`src/rtl/pc_sequencer.sv`:
```
// rtl/pc_sequencer.sv - fetch-stage program counter with branch/jump select and return-address stack
// Define PC_RAS_EN to build the RAS; without it CALL and RET fall back to JUMP behaviour.
module pc_sequencer #(
  parameter int ADDR_WIDTH = 32,
  parameter logic [ADDR_WIDTH-1:0] RESET_VECTOR = '0,
  parameter int INC = 4,
  parameter int RAS_DEPTH = 4
) (
  input  logic                  CLK,
  input  logic                  RST,
  input  logic                  STALL,
  input  logic                  BRANCH_TAKEN,
  input  logic [ADDR_WIDTH-1:0] BRANCH_TARGET,
  input  logic                  JUMP,
  input  logic [ADDR_WIDTH-1:0] JUMP_TARGET,
  input  logic                  CALL,
  input  logic                  RET,
  output logic [ADDR_WIDTH-1:0] PC,
  output logic [ADDR_WIDTH-1:0] PC_NEXT_SEQ,
  output logic                  RAS_EMPTY,
  output logic                  RAS_FULL,
  output logic                  RAS_UNDERFLOW
);

  logic [ADDR_WIDTH-1:0] pc_q;
  logic [ADDR_WIDTH-1:0] pc_next;
  logic [ADDR_WIDTH-1:0] seq;
  logic                  underflow_q;
  logic                  ret_empty;

  assign seq           = pc_q + ADDR_WIDTH'(INC);
  assign PC            = pc_q;
  assign PC_NEXT_SEQ   = seq;
  assign RAS_UNDERFLOW = underflow_q;

`ifdef PC_RAS_EN
  localparam int PW = $clog2(RAS_DEPTH);

  logic [ADDR_WIDTH-1:0] ras_mem [RAS_DEPTH];
  logic [PW-1:0]         top_q;
  logic [PW:0]           count_q;
  logic                  empty;
  logic                  push;
  logic                  pop;
  logic                  swap;
  logic [PW-1:0]         wr_ptr;

  assign empty     = (count_q == '0);
  assign ret_empty = RET & empty;
  assign RAS_EMPTY = empty;
  assign RAS_FULL  = (count_q == (PW+1)'(RAS_DEPTH));

  // CALL+RET on a live stack swaps the top entry in place instead of pop-then-push
  always_comb begin
    push = 1'b0;
    pop  = 1'b0;
    swap = 1'b0;
    if (!STALL) begin
      if (RET) begin
        if (empty)     push = CALL;
        else if (CALL) swap = 1'b1;
        else           pop  = 1'b1;
      end else if (CALL) begin
        push = 1'b1;
      end
    end
  end

  assign wr_ptr = swap ? top_q : top_q + PW'(1);

  always_comb begin
    pc_next = seq;
    if (RET)               pc_next = empty ? JUMP_TARGET : ras_mem[top_q];
    else if (CALL || JUMP) pc_next = JUMP_TARGET;
    else if (BRANCH_TAKEN) pc_next = BRANCH_TARGET;
  end

  always_ff @(posedge CLK) begin
    if (push || swap) ras_mem[wr_ptr] <= seq;
  end

  // A push onto a full stack still advances top, overwriting the oldest entry
  always_ff @(posedge CLK or negedge RST) begin
    if (!RST) begin
      top_q   <= '0;
      count_q <= '0;
    end else if (push) begin
      top_q <= top_q + PW'(1);
      if (count_q != (PW+1)'(RAS_DEPTH)) count_q <= count_q + (PW+1)'(1);
    end else if (pop) begin
      top_q   <= top_q - PW'(1);
      count_q <= count_q - (PW+1)'(1);
    end
  end
`else
  assign ret_empty = 1'b0;
  assign RAS_EMPTY = 1'b1;
  assign RAS_FULL  = 1'b0;

  always_comb begin
    pc_next = seq;
    if (RET || CALL || JUMP) pc_next = JUMP_TARGET;
    else if (BRANCH_TAKEN)   pc_next = BRANCH_TARGET;
  end
`endif

  always_ff @(posedge CLK or negedge RST) begin
    if (!RST) begin
      pc_q        <= RESET_VECTOR;
      underflow_q <= 1'b0;
    end else if (STALL) begin
      underflow_q <= 1'b0;
    end else begin
      pc_q        <= pc_next;
      underflow_q <= ret_empty;
    end
  end

endmodule

```
`config.mk`:
```
export PLATFORM = ihp-sg13g2
export DESIGN_NAME = pc_sequencer
export DESIGN_NICKNAME = d
export VERILOG_FILES = /design/src/rtl/pc_sequencer.sv
export SDC_FILE = /design/constraint.sdc
export NUM_CORES = 1
export LEC_CHECK = 0
export BUFFER_PORTS_ARGS = -buffer_cell sg13g2_buf_2
export CORE_UTILIZATION = 35
export DETAILED_ROUTE_END_ITERATION = 12
export SYNTH_ARGS = -nofsm -noshare
export SYNTH_HDL_FRONTEND = slang
export SYNTH_SLANG_ARGS = --single-unit
```
`constraint.sdc`:
```
create_clock -name CLK -period 1.9 [get_ports CLK]
set_clock_uncertainty 0.2 [all_clocks]
set_input_delay 0.19 -clock CLK [delete_from_list [all_inputs] [get_ports CLK]]
set_output_delay 0.19 -clock CLK [all_outputs]
set_load 0.05 [all_outputs]
```
`ihp-sg13g2_excerpts/config.mk`:
```
# Some lines of ihp-sg13g2/config.mk
# The design's config.mk overrides what is set with ?=.
export DONT_USE_CELLS += \
sg13g2_lgcp_1 \
sg13g2_sighold \
sg13g2_slgcp_1 \
sg13g2_dfrbp_2
export IO_PLACER_V ?= Metal2
export IO_PLACER_H ?= Metal3
export CORE_MARGIN ?= 17.5
export PLACE_DENSITY ?= 0.65
export MIN_ROUTING_LAYER    ?= Metal2
export MAX_ROUTING_LAYER    ?= Metal5
```
`ihp-sg13g2_excerpts/tech.lef`:
```
# Some lines of ihp-sg13g2/lef/sg13g2_tech.lef
LAYER Metal2
  TYPE ROUTING ;
  DIRECTION VERTICAL ;
  PITCH 0.48 ;
  WIDTH 0.20 ;
END Metal2
LAYER Metal3
  TYPE ROUTING ;
  DIRECTION HORIZONTAL ;
  PITCH 0.42 ;
  WIDTH 0.20 ;
END Metal3
LAYER Metal4
  TYPE ROUTING ;
  DIRECTION VERTICAL ;
  PITCH 0.48 ;
  WIDTH 0.20 ;
END Metal4
LAYER Metal5
  TYPE ROUTING ;
  DIRECTION HORIZONTAL ;
  PITCH 0.42 ;
  WIDTH 0.20 ;
END Metal5
# Some lines of ihp-sg13g2/lef/sg13g2_stdcell.lef
SITE CoreSite
  CLASS CORE ;
  SIZE 0.48 BY 3.78 ;
END CoreSite
```
`ihp-sg13g2_excerpts/setRC.tcl`:
```
# Some lines of ihp-sg13g2/setRC.tcl
# Resistance in kohm and capacitance in pF, per um of wire. Final timing uses extracted values instead.
set_layer_rc -layer Metal2 -resistance 2.53519E-03 -capacitance 1.69121E-04
set_layer_rc -layer Metal3 -resistance 1.54329E-03 -capacitance 1.82832E-04
set_layer_rc -layer Metal4 -resistance 6.31424E-04 -capacitance 1.66454E-04
set_layer_rc -layer Metal5 -resistance 6.84051E-04 -capacitance 8.57431E-05
set_wire_rc -signal -resistance 2.07259E-03 -capacitance 1.73072E-04
set_wire_rc -clock -resistance 2.48603E-03 -capacitance 1.44812E-04
```
`ihp-sg13g2_excerpts/cells.lib`:
```
/* Excerpt of the cell library that the flow read, with its values unchanged. Cells: for some kinds
   of gate, the type with the most total area after synthesis of run 1. Some cells of the worst
   setup path after layout of run 1 are included. Some of that path's arcs have their delay table,
   in full. Further tables are examples, with their first few index points only. Everything else is
   left out. */
/* ihp-sg13g2/lib/sg13g2_stdcell_typ_1p20V_25C.lib */
library (sg13g2_stdcell_typ_1p20V_25C) {
  delay_model : table_lookup;
  capacitive_load_unit (1,pf);
  leakage_power_unit : "1pW";
  time_unit : "1ns";
  voltage_unit : "1V";
  nom_temperature : 25;
  nom_voltage : 1.2;
  operating_conditions (sg13g2_stdcell_typ_1p20V_25C) {
    process : 1;
    temperature : 25;
    voltage : 1.2;
  }
  lu_table_template (TIMING_DELAY_7x7ds1) {
    variable_1 : input_net_transition;
    variable_2 : total_output_net_capacitance;
  }
  power_lut_template (passive_POWER_7x1ds1) {
    variable_1 : input_transition_time;
  }
  cell (sg13g2_buf_2) {
    area : 9.072;
    pin (X) {
      direction : "output";
      function : "A";
      timing () {
        related_pin : "A";
        timing_sense : positive_unate;
        timing_type : combinational;
        cell_fall (TIMING_DELAY_7x7ds1) {
          index_1 ("0.0186, 0.0966, 0.174, 0.3294, 0.6408, 1.263, 2.5074");
          index_2 ("0.001, 0.0468, 0.078, 0.1296, 0.216, 0.36, 0.6");
          values ( \
            "0.0610477, 0.122568, 0.157706, 0.215185, 0.311077, 0.470558, 0.736255", \
            "0.0973287, 0.160149, 0.195372, 0.252816, 0.348678, 0.508213, 0.773823", \
            "0.121182, 0.185907, 0.221283, 0.278717, 0.374545, 0.533945, 0.799671", \
            "0.154834, 0.224317, 0.259635, 0.317004, 0.4127, 0.572011, 0.837483", \
            "0.200369, 0.278554, 0.314848, 0.371552, 0.466412, 0.625818, 0.890958", \
            "0.25536, 0.348347, 0.386094, 0.442896, 0.537948, 0.696205, 0.961124", \
            "0.323575, 0.436744, 0.478766, 0.539276, 0.635419, 0.794093, 1.05872" \
          );
        }
      }
    }
    pin (A) {
      direction : "input";
      capacitance : 0.00261926;
      rise_capacitance : 0.002663;
      fall_capacitance : 0.00257552;
    }
  }
  cell (sg13g2_dfrbpq_1) {
    area : 48.9888;
    cell_leakage_power : 510.516;
    pin (Q) {
      direction : "output";
      function : "IQ";
    }
    pin (CLK) {
      direction : "input";
      capacitance : 0.00276968;
      rise_capacitance : 0.00296935;
      fall_capacitance : 0.00253673;
      internal_power () {
        rise_power (passive_POWER_7x1ds1) {
          index_1 ("0.0186, 0.0966");
          values ( \
            "0.0110468, 0.0106605" \
          );
        }
      }
    }
    pin (D) {
      direction : "input";
      capacitance : 0.00141962;
      rise_capacitance : 0.00140953;
      fall_capacitance : 0.00142972;
    }
    pin (RESET_B) {
      direction : "input";
      capacitance : 0.00508666;
      rise_capacitance : 0.00509659;
      fall_capacitance : 0.00507838;
    }
    ff (IQ,IQN) {
      clear : "RESET_B'";
      clocked_on : "CLK";
      next_state : "D";
    }
  }
  cell (sg13g2_nand3_1) {
    area : 9.072;
    pin (Y) {
      direction : "output";
      function : "!(A*B*C)";
      timing () {
        related_pin : "B";
        timing_sense : negative_unate;
        timing_type : combinational;
        cell_fall (TIMING_DELAY_7x7ds1) {
          index_1 ("0.0186, 0.0966, 0.174, 0.3294, 0.6408, 1.263, 2.5074");
          index_2 ("0.001, 0.0234, 0.039, 0.0648, 0.108, 0.18, 0.3");
          values ( \
            "0.0533148, 0.188643, 0.281644, 0.435409, 0.692412, 1.12095, 1.83511", \
            "0.0793009, 0.223065, 0.316535, 0.470481, 0.727995, 1.15692, 1.87092", \
            "0.0964369, 0.254611, 0.349713, 0.504202, 0.761771, 1.19054, 1.9057", \
            "0.119542, 0.308527, 0.411013, 0.569884, 0.82877, 1.25777, 1.97299", \
            "0.151558, 0.395689, 0.514605, 0.689952, 0.960926, 1.39386, 2.10871", \
            "0.19783, 0.52577, 0.675432, 0.886294, 1.19177, 1.65365, 2.38264", \
            "0.268195, 0.709684, 0.911292, 1.18024, 1.55747, 2.09096, 2.88425" \
          );
        }
      }
    }
    pin (A) {
      direction : "input";
      capacitance : 0.00287977;
      rise_capacitance : 0.00291574;
      fall_capacitance : 0.0028438;
    }
    pin (B) {
      direction : "input";
      capacitance : 0.00300949;
      rise_capacitance : 0.00311491;
      fall_capacitance : 0.00290407;
    }
    pin (C) {
      direction : "input";
      capacitance : 0.00297917;
      rise_capacitance : 0.00310025;
      fall_capacitance : 0.00285809;
    }
  }
  cell (sg13g2_o21ai_1) {
    area : 9.072;
    cell_leakage_power : 126.64;
    pin (Y) {
      direction : "output";
      function : "!((A1+A2)*B1)";
    }
    pin (A1) {
      direction : "input";
      capacitance : 0.00337155;
      rise_capacitance : 0.00346418;
      fall_capacitance : 0.00327892;
    }
    pin (A2) {
      direction : "input";
      capacitance : 0.0033406;
      rise_capacitance : 0.00352754;
      fall_capacitance : 0.00315366;
    }
    pin (B1) {
      direction : "input";
      capacitance : 0.00320963;
      rise_capacitance : 0.00329962;
      fall_capacitance : 0.00311964;
    }
  }
  cell (sg13g2_xnor2_1) {
    area : 14.5152;
    cell_leakage_power : 194.767;
    pin (Y) {
      direction : "output";
      function : "!(A^B)";
    }
    pin (A) {
      direction : "input";
      capacitance : 0.00562179;
      rise_capacitance : 0.00565498;
      fall_capacitance : 0.0055886;
    }
    pin (B) {
      direction : "input";
      capacitance : 0.00508831;
      rise_capacitance : 0.00510961;
      fall_capacitance : 0.00506701;
    }
  }
}
```
==> After elaboration in Yosys (flattened, before gate mapping) <==
Cells that the tools add are included.
{ "classes": {"mux": 2, "reduce_logical": 2, "addsub": 1} }
{ "op_table": {"columns": ["cell", "count"], "rows": [
  ["2-to-1 mux 32 bit", 2],
  ["adder 32 x 3 -> 32 bit (second input constant)", 1],
  ["logical OR 1 bit", 2]
]} }
{ "word_totals": {"output_inout_bits": 67, "word_cells": 6, "ff_bits": 32, "input_bits": 71} }

==> Depth between registers and ports, before layout <==
Gate-level depths: netlist of run 1.
{ "logic_depth": {"word_depth": 3, "mapped_depth": 8, "depth_no_buf": 5} }

==> Worst setup path after synthesis of run 1 <==
No wires, ideal clock.
{ "synth_timing": {"kind": "register to output", "from": "register pc_q[8] (netlist: PC[8])", "to": "output port PC_NEXT_SEQ[31]", "path_slack_ns": -0.109, "required_time_ns": 1.510, "arrival_time_ns": 1.619, "path_stages_with_launch": 7, "path_buffers": 1, "cell_sequence": "dfrbpq_1 > nand3_1 > nor4_2 > and2_1 > buf_8 > nand4_1 > xnor2_1"} }
{ "synth_between": {"elab_chain_len": 1} }
{ "synth_rtl": {"columns": ["element", "line_no", "rtl"], "rows": [
  ["start, declared", "25", "logic [ADDR_WIDTH-1:0] pc_q;"],
  ["start signal, assigned", "114", "pc_q <= pc_next;"],
  ["adder 32 x 3 -> 32 bit", "31", "assign seq = pc_q + ADDR_WIDTH'(INC);"],
  ["end, declared", "19", "output logic [ADDR_WIDTH-1:0] PC_NEXT_SEQ,"]
]} }
No other way between the ends.

==> Final worst setup path of run 1 <==
{ "layout_timing": {"from": "register pc_q[3] (netlist: PC[3])", "to": "output port PC_NEXT_SEQ[20]"} }
Same word-level chain as after synthesis.

==> The excerpt's cells in the synthesized netlist of run 1 <==
{ "synth_cells_by_type": {"columns": ["cell_type", "count", "area_um2"], "rows": [
  ["dfrbpq_1", 32, 1567.6],
  ["o21ai_1", 43, 390.1],
  ["xnor2_1", 19, 275.8],
  ["nand3_1", 21, 190.5],
  ["buf_2", 1, 9.1],
  ["other types (28)", 244, 2380.0],
  ["total", 360, 4813.1]
]} }

==> Slew, load and delay along the final worst setup path of run 1 <==
With extracted wires. A load is pins plus wire; the timer also models wire resistance, so a delay can differ from the table's value at that load.
{ "layout_path_start": {"kind": "register to output", "launch_clock_arrival_ns": 0.2240} }
{ "layout_arcs": {"columns": ["cell_type", "pins", "edge_in_out", "input_wire_delay_ns", "input_transition_ns", "fanout", "load_pF", "arc_delay_ns", "out_arrival_ns"], "rows": [
  ["dfrbpq_2", "CLK->Q", "rise->rise", 0.0000, 0.0389, 4, 0.0193, 0.2059, 0.4299],
  ["nand4_1", "D->Y", "rise->fall", 0.0001, 0.0515, 1, 0.0037, 0.1155, 0.5455],
  ["buf_2", "A->X", "fall->fall", 0.0000, 0.0816, 2, 0.0186, 0.1142, 0.6597],
  ["buf_8", "A->X", "fall->fall", 0.0003, 0.0416, 6, 0.0346, 0.0857, 0.7456],
  ["nor4_2", "B->Y", "fall->rise", 0.0007, 0.0283, 4, 0.0202, 0.2250, 0.9713],
  ["buf_2", "A->X", "rise->rise", 0.0003, 0.2212, 2, 0.0080, 0.1398, 1.1114],
  ["nand3_1", "B->Y", "rise->fall", 0.0001, 0.0366, 2, 0.0093, 0.1102, 1.2217],
  ["xnor2_1", "A->Y", "fall->rise", 0.0000, 0.1172, 1, 0.0139, 0.1669, 1.3886],
  ["buf_8", "A->X", "rise->rise", 0.0002, 0.1461, 1, 0.0568, 0.1313, 1.5202]
]} }
{ "layout_path_end": {"arrival_time_ns": 1.5216, "required_time_ns": 1.5100, "path_slack_ns": -0.0116} }

==> results of run 1 <==
## cells in the mapped netlist, types with 2 or more instances
cell	n
a21oi_1	30
dfrbpq_1	32
buf_1	30
xnor2_1	19
nor3_1	7
xor2_1	10
o21ai_1	43
mux2_1	2
nor4_1	6
nand3_1	21
a22oi_1	13
a221oi_1	8
nand4_1	13
nor2_1	23
nor4_2	2
and4_1	2
nor2b_1	8
and2_1	8
nand2_1	24
and3_1	15
a21o_1	10
nand2b_1	10
or4_1	3
inv_1	12
## final timing paths
path,startpoint,to,slack (ns),depth (start not counted)
max in group asynchronous,RST,PC[14],0.71,4
setup reg to reg,PC[3],PC[20],0.29,9
min in group asynchronous,RST,PC[5],0.35,2
hold reg to reg,PC[15],PC[15],0.12,2
hold / removal,JUMP_TARGET[2],PC[2],0.01,3
setup / recovery,PC[3],PC_NEXT_SEQ[20],-0.01,8
## per-layer routing
layer | vias up | share of wire (%) | track usage, %
Metal1 | 1753 | - | -
Metal2 | 1633 | 53 | 21.3
Metal3 | 128 | 43 | 13.0
Metal4 | 4 | 4.2 | 0.0978
Metal5 | - | 0.15 | 0
## through the flow
stage          hold slack (ns)  total power, mW  TNS [ns]
3_3_place_gp             0.105             1.75         0
4_1_cts                0.00181             2.18         0
5_1_grt                 0.0119             2.31    -0.566
2_1_floorplan           0.0870             1.50         0
6_report               0.00971             2.22   -0.0116
3_5_place_dp             0.107             1.76         0
## critical path, stage by stage, from the launching register on
cell,delay [ns]
dfrbpq_2,0.21
nand4_1,0.12
buf_2,0.11
buf_8,0.09
nor4_2,0.22
buf_2,0.14
nand3_1,0.11
xnor2_1,0.17
buf_8,0.13
## area by class of cell
class                      instances  area, um^2
clock buffer                      16         181
multi-input combinational        281        2930
timing repair buffer             245        2280
inverter                          12        65.3
sequential                        32        1590
tie                                3        21.8
fill                             799        6150
## kinds of logic after synthesis
| family | synth area share [%] |
|---|---|
| simple gates | 29.0 |
| xor+xnor | 8.75 |
| buf+inv | 6.86 |
| other cells | 0.302 |
| flops | 32.6 |
| mux | 0.754 |
| compound gates | 21.7 |
## timing repair
action,in CTS,in global routing
pin swaps,9,17
gates resized for setup,14,25
endpoints found under the hold margin,7,3
setup endpoints to repair,19,20
cloned,0,0
hold buffers,5,3
setup buffers,10,38
## power by group
group,internal [mW],total (mW),switching (mW)
logic,0.273,0.777,0.504
clock network,0.214,0.396,0.181
registers,0.997,1.05,0.0482
==> metrics, run 1 <==
outcome=finished with violations; failing checks=negative setup slack; Critical Path AT=1.52 ns; tap cells=0; wl on Metal2=8.00 mm; DR vias/cell=5.97; Longest Clk Path Bufs=2; syn_area_per_cell=13.4 um^2; pre-CTS setup slack=0.0993 ns; Gate Count Post-Synth=360; Hold Vio Cnt, Final=0; I/O pin total=138; final WL=15.1 mm; final setup margin=-0.0116 ns; Clk Latency, worst-skew pair=0.23 ns; post-synth cell types=33; Final ANT Viol Nets=0; Slew HR=85.7%; WL/cell=25.7 um; synthesized area=4810 um^2; Critical Path Source Type=register; total grt overflow=0; Seq/Total Area, Yosys=32.6%; fin util=53.5%; Placed Cells=517; first-pass GRT wire length=22.2 mm; pins over their fanout limit=0; number of global-route vias before repair=3,325; Setup crit end kind=primary output; CTS Root Cell=buf_4; CTS clock-pin slew for the worst setup and hold paths=0.04 ns; router iterations before antenna repair=5; Leak=423 nW; Metal3 wire length=6.47 mm; Required @ worst endpoint=1.51 ns; critical path class=register to primary output; vertical die dimension=152 um; largest net degree at the start of global routing=9; Final nets=655; Die Wd=152 um; H-tree Lvls=3; clock period minus worst slack=1.91 ns; max reg flops=32; worst-path fanout max=6; drt first-iter violations=215; Synth area leaders=dfrbpq_1 33%, o21ai_1 8.1%, xnor2_1 5.7%; total die area=23,200 um^2; RSZ-0062 raised after global routing=true; antenna violations before repair=0; commonest non-fill, non-tap cell in the layout=buf_2; placed cell areas=6200 um^2; synth-to-layout area growth=47.0%; DP Wirelength=12.0 mm; Peak VDD IR=5.17 mV; # port buffers=134; Num CTS Buffers=9; share of layout cells above drive strength 1=30.4%; Antenna Diode Count=0; period utilization=101%; register bit total from synthesis=32; area leader, netlist=dfrbpq_1; final setup fails=1; Pwr per Cell Area=314 nW/um^2; max-cap violations=0; worst slew pin tran=0.359 ns; Design Area, Final=7070 um^2; Synth Warn #=1; upper clock frequency limit=523 MHz; GP Congestion=0.549; via count=3,518; most frequent cells in the layout=131 x buf_2, 98 x buf_1, 43 x o21ai_1, 30 x a21oi_1, 23 x nand2_1; CTS sink cnt=32; Post-synth top flop=dfrbpq_1; final non-filler cell total=589; Initial Util=36.4%; Synth top area share=32.6%; GR Util All Layers=8.35%; Core Area=13,200 um^2; DRC viols=0; Metal4 WL=636 um; Core Rows=30; Hold WC Path Type=primary input to register; fin. max-slew vios=0; CTS tree=built
No activity file was read; power rests on OpenSTA's default activity.
==> inputs of run 2 (changes only) <==
--- a/config.mk
+++ b/config.mk
@@ -6,8 +6,9 @@
 export NUM_CORES = 1
 export LEC_CHECK = 0
 export BUFFER_PORTS_ARGS = -buffer_cell sg13g2_buf_2
-export CORE_UTILIZATION = 35
+export CORE_UTILIZATION = 45
 export DETAILED_ROUTE_END_ITERATION = 12
+export PLACE_DENSITY = 0.76
 export SYNTH_ARGS = -nofsm -noshare
 export SYNTH_HDL_FRONTEND = slang
 export SYNTH_SLANG_ARGS = --single-unit
==> run 2 against run 1 <==
  * The flow now finishes without violations
  * Via count fell by 3.2%
  * Sequential power about the same
  * Register-to-register slack got worse by 0.04 ns
  * Combinational power is 5.0% lower
  * Core utilization is 15 points higher
  * Cell count down 3.1%
  * Sequential cell count unchanged
  * Cell area shrank 2.8%
  * Wire length down 0.67%
  * Non-clock buffer count shrank 18
  * Fmax grew 3.1%
  * Critical path type unchanged
==> metrics, run 2 (synthesis gave the netlist of run 1 again) <==
clock share of power=18.2%; upper clock frequency limit=539 MHz; Initial Util=47.7%; Hold Crit Endpoint=PC[14]; GR Util All Layers=10.2%; share of layout cells above drive strength 1=31.0%; reg2reg path depth=9; Required @ worst endpoint=1.51 ns; most frequent CP cell=buf_2; # port buffers=134; commonest non-fill, non-tap cell in the layout=buf_2; drt first-iter violations=221; number of global-route vias before repair=3,274; Peak VDD IR=6.53 mV; Worst R2R End=PC[25]; total die area=19,200 um^2; max-cap violations=0; min-delay src=JUMP_TARGET[14]; WL/cell=26.3 um; CP Cell Sequence=nand4_1 -> buf_2 -> buf_8 -> nor4_2 -> buf_2 -> nand3_1 -> xnor2_1 -> buf_4; final non-filler cell total=571; router iterations before antenna repair=4; Int Pwr=1.47 mW; DRC viols=0; Pwr per Cell Area=320 nW/um^2; most frequent cells in the layout=131 x buf_2, 83 x buf_1, 43 x o21ai_1, 30 x a21oi_1, 23 x nand2_1; Longest Clk Path Bufs=2; CTS clock-pin slew for the worst setup and hold paths=0.04 ns; Comb pwr share=33.6%; period utilization=97.6%; tap cells=0; critical path class=register to primary output; worst-path fanout max=6; H-tree Lvls=3; Switch Pwr=0.734 mW; vertical die dimension=138 um; Leak=241 nW; Placed Cells=511; Final nets=637; Core Rows=26; first-pass GRT wire length=22.4 mm; RSZ-0062 raised after global routing=true; final setup margin=0.0460 ns; FF-to-FF setup slack=0.25 ns; synth-to-layout area growth=42.9%; final setup fails=0; Core Area=10,100 um^2; largest net degree at the start of global routing=9; Final ANT Viol Nets=0; max reg flops=32; I/O pin total=138; clock period minus worst slack=1.85 ns; DP Wirelength=11.5 mm; fin. max-slew vios=0; worst hold stages=3; pins over their fanout limit=0; GP Congestion=0.556; Worst path slowest cell=dfrbpq_2; Slew HR=85.3%; Hold WC Path Type=primary input to register; total grt overflow=0; critical path's largest stage delay=0.22 ns; Num CTS Buffers=9; antenna violations before repair=0; Buf/Inv on CP=4; Antenna Diode Count=0; Top delay family on crit path=buffers and inverters; pre-CTS setup slack=0.153 ns; Fill cells=542; Reg power frac=48.2%; worst slew pin tran=0.368 ns; R2R Path Start=PC[8]; via count=3,405; outcome=finished, final reports clean; DR vias/cell=5.96; Critical Path Source Type=register; final WL=15.0 mm; switching share of power=33.4%; CTS sink cnt=32; Clk Latency, worst-skew pair=0.23 ns; Die Wd=138 um; CTS Root Cell=buf_4; Final TNS setup=0 ns; CTS tree=built; Critical Path AT=1.46 ns; Hold Vio Cnt, Final=0; Setup crit end kind=primary output
run 2: cell types whose count changed in the layout (fill, tap and decap cells not counted):
cell | previous run | this run
buf_1 | 98 | 83
nor4_1 | 4 | 5
nor4_2 | 4 | 3
nor2_1 | 22 | 21
dlygate4sd3_1 | 8 | 7
nor2_2 | 2 | 3
buf_8 | 9 | 5
buf_4 | 15 | 17
run 2: worst reg2reg max path, stage by stage (launching register included):
cell and delay (ns):
dfrbpq_2 0.23, nand3_1 0.10, buf_1 0.11, nor4_2 0.13
buf_1 0.12, nand4_1 0.17, buf_1 0.11, buf_1 0.07
and3_1 0.08, or4_1 0.20
run 2: metal layers:
| layer | track usage [%] | vias up | wire, um | part of all wire [%] |
|---|---|---|---|---|
| Metal1 | - | 1720 | - | - |
| Metal2 | 27.3 | 1548 | 7770 | 52 |
| Metal3 | 15.1 | 133 | 6390 | 43 |
| Metal4 | 0.0485 | 4 | 849 | 5.6 |
| Metal5 | 0 | - | 14 | 0.093 |
run 2: area by class of cell:
cell class                 count  area [um^2]  share of cell area (%)
clock buffer                  16          181                    2.64
inverter                      12         65.3                   0.950
multi-input combinational    281         2920                    42.5
sequential                    32         1590                    23.2
tie                            3         21.8                   0.317
timing repair buffer         227         2090                    30.4
run 2: worst max-delay path by stage:
stage | cells past startpoint | slack [ns] | to | from
after CTS | 8 | 0.0009 | PC_NEXT_SEQ[30] | PC[3]
after detailed placement | 7 | 0.15 | PC_NEXT_SEQ[21] | PC[3]
final | 8 | 0.05 | PC_NEXT_SEQ[20] | PC[11]
after global routing | 8 | -0.06 | PC_NEXT_SEQ[20] | PC[11]
after floorplan | 6 | 0.0006 | PC_NEXT_SEQ[31] | PC[6]
after global placement | 7 | 0.20 | PC_NEXT_SEQ[21] | PC[3]
run 2: metrics by stage:
stage,power [mW],hold slack [ns],utilization [%],instance area [um^2]
after CTS,2.16,0.0111,65.0,6560
final,2.20,0.0223,68.1,6880
after detailed placement,1.75,0.115,61.0,6160
after global routing,2.29,0.0101,68.1,6880
after floorplan,1.50,0.0870,-,4840
after global placement,1.74,0.102,61.0,6160
run 2: power by group through the flow:
| stage | Combinational (mW) | Clock, mW | Sequential [mW] |
|---|---|---|---|
| detailed placement | 0.679 | 0 | 1.07 |
| global route | 0.783 | 0.440 | 1.07 |
| finish | 0.738 | 0.400 | 1.06 |
| global placement | 0.674 | 0 | 1.07 |
| floorplan | 0.322 | 0 | 1.18 |
| CTS | 0.698 | 0.401 | 1.06 |
run 2: timing repair:
item | 4_1_cts | 5_1_grt
resized for setup | 9 | 20
setup buffers | 8 | 29
gates cloned | 0 | 0
hold endpoints to repair | 5 | 0
hold buffers | 7 | 0
setup endpoints to repair | 14 | 19
pin swaps | 6 | 14
==> inputs of run 3 (changes only) <==
==> constraint.sdc (replaced) <==
create_clock -name CLK -period 2.3 [get_ports CLK]
set_clock_uncertainty 0.2 [all_clocks]
set_input_delay 0.23 -clock CLK [delete_from_list [all_inputs] [get_ports CLK]]
set_output_delay 0.23 -clock CLK [all_outputs]
set_load 0.05 [all_outputs]
==> run 3 against run 2 <==
  * Clock power is 31% lower
  * Count of clock-buffer cells in the layout down 7
  * Sequential cell count unchanged
  * Largest cell class unchanged
  * Worst hold slack better by 0.0017 ns
  * Die area unchanged
  * Worst setup slack better by 0.13 ns
  * Critical path depth fell by 1
  * Non-clock buffer count down 47
  * Sequential power fell by 17%
  * Highest routed layer is now Metal4
  * Cell area fell by 9.1%
  * Register-to-register slack improved by 0.25 ns
==> metrics, run 3 (synthesis gave the netlist of run 1 again) <==
FF/Latch Area=1570 um^2; DR vias/cell=6.10; Clk Latency, worst-skew pair=0.22 ns; worst hold stages=3; synth-to-layout area growth=29.8%; Initial Util=47.7%; max-cap violations=0; Critical Path AT=1.69 ns; period utilization=92.3%; number of global-route vias before repair=3,219; GP Congestion=0.566; Slew HR=85.3%; fin util=61.9%; # port buffers=134; Die Wd=138 um; Peak VDD IR=3.69 mV; DRC viols=0; Setup crit end kind=primary output; RSZ-0062 raised after global routing=false; antenna violations before repair=0; Final nets=590; worst slew pin tran=0.370 ns; max reg flops=32; Buf/Inv on CP=3; CTS tree=built; CP Depth=7; total die area=19,200 um^2; Fill cells=599; min-delay src=BRANCH_TARGET[0]; Hold Vio Cnt, Final=0; upper clock frequency limit=471 MHz; Worst Setup SP=PC[2]; via count=3,152; final setup fails=0; Longest Clk Path Bufs=2; Placed Cells=504; placed cell areas=6080 um^2; pins over their fanout limit=0; vertical die dimension=138 um; Multi-input gate area=2910 um^2; drt first-iter violations=249; final non-filler cell total=517; Top delay family on crit path=simple AND/OR/NAND/NOR gates; critical path class=register to primary output; fin. max-slew vios=0; worst-path fanout max=8; Design Area, Final=6250 um^2; commonest non-fill, non-tap cell in the layout=buf_2; final WL=14.1 mm; outcome=finished, final reports clean; Leak=266 nW; Required @ worst endpoint=1.87 ns; Worst path slowest cell=dfrbpq_1; first-pass GRT wire length=21.5 mm; share of layout cells above drive strength 1=28.8%; DP Wirelength=11.6 mm; reg2reg path depth=7; Pwr per Cell Area=273 nW/um^2; WL/cell=27.2 um; Critical Path Source Type=register; critical path's largest stage delay=0.25 ns; Antenna Diode Count=0; CTS Root Cell=buf_4; most frequent cells in the layout=135 x buf_2, 45 x buf_1, 43 x o21ai_1, 32 x dfrbpq_1, 30 x a21oi_1; total grt overflow=0; Core Area=10,100 um^2; GR Util All Layers=9.83%; clock period minus worst slack=2.12 ns; CTS clock-pin slew for the worst setup and hold paths=0.04 ns; R2R Path Start=PC[8]; Hold WC Path Type=primary input to register; tap cells=0; CP Cell Sequence=nand4_1 -> buf_1 -> nor3_2 -> buf_1 -> and2_1 -> xor2_1 -> buf_2; Core Rows=26; H-tree Lvls=3; Final ANT Viol Nets=0; Num CTS Buffers=9; most frequent CP cell=buf_1; Hold Slack=0.0240 ns; I/O pin total=138; largest net degree at the start of global routing=9; Final TNS setup=0 ns; router iterations before antenna repair=4; CTS sink cnt=32
-- run 3: changes by cell type in the layout (fill, tap and decap cells not counted), sizes merged --
cell / delta
buf: -47
dlygate4sd3: -7
-- run 3: final timing paths --
| path | endpoint | slack, ns |
|---|---|---|
| setup reg to reg | PC[26] | 0.50 |
| max in group asynchronous | PC[25] | 1.27 |
| setup / recovery | PC_NEXT_SEQ[16] | 0.18 |
| min in group asynchronous | PC[31] | 0.05 |
| hold reg to reg | PC[15] | 0.12 |
| hold / removal | PC[0] | 0.02 |
-- run 3: power breakdown --
part           switching [mW]  internal [mW]
clock network           0.133          0.143
logic                   0.377          0.175
registers              0.0593          0.816
-- run 3: what timing repair did --
item                                    in CTS  in global routing
endpoints found under the setup margin       0                  8
hold buffers                                 0                  0
resized for setup                            0                  1
endpoints found under the hold margin        0                  0
setup buffers                                0                  4
-- run 3: area by class of cell --
| type | count | area share [%] |
|---|---|---|
| timing repair buffer | 180 | 24.8 |
| inverter | 12 | 1.05 |
| clock buffer | 9 | 2.09 |
| tie | 3 | 0.348 |
| multi-input combinational | 281 | 46.6 |
| sequential | 32 | 25.1 |
-- run 3: per-stage QoR --
step           total power [mW]  setup WS (ns)
4_1_cts                    1.71         0.0749
3_3_place_gp               1.43          0.364
6_report                   1.70          0.177
3_5_place_dp               1.43          0.322
2_1_floorplan              1.23          0.251
5_1_grt                    1.78        0.00136
-- run 3: worst register-to-register path, stage delays in order, from the launching register on --
cell and delay (ns):
dfrbpq_1 0.27, nand3_1 0.21, nor4_2 0.25, and2_1 0.19, buf_1 0.18, buf_1 0.17
and4_1 0.18, nor3_1 0.04
-- run 3: routing by layer --
layer   global-route usage [%]  routed length, um  up-vias
Metal1                       -                  -     1616
Metal2                    25.2               7350     1452
Metal3                    15.2               6160       84
Metal4                   0.145                556        0
Metal5                       0                  0        -
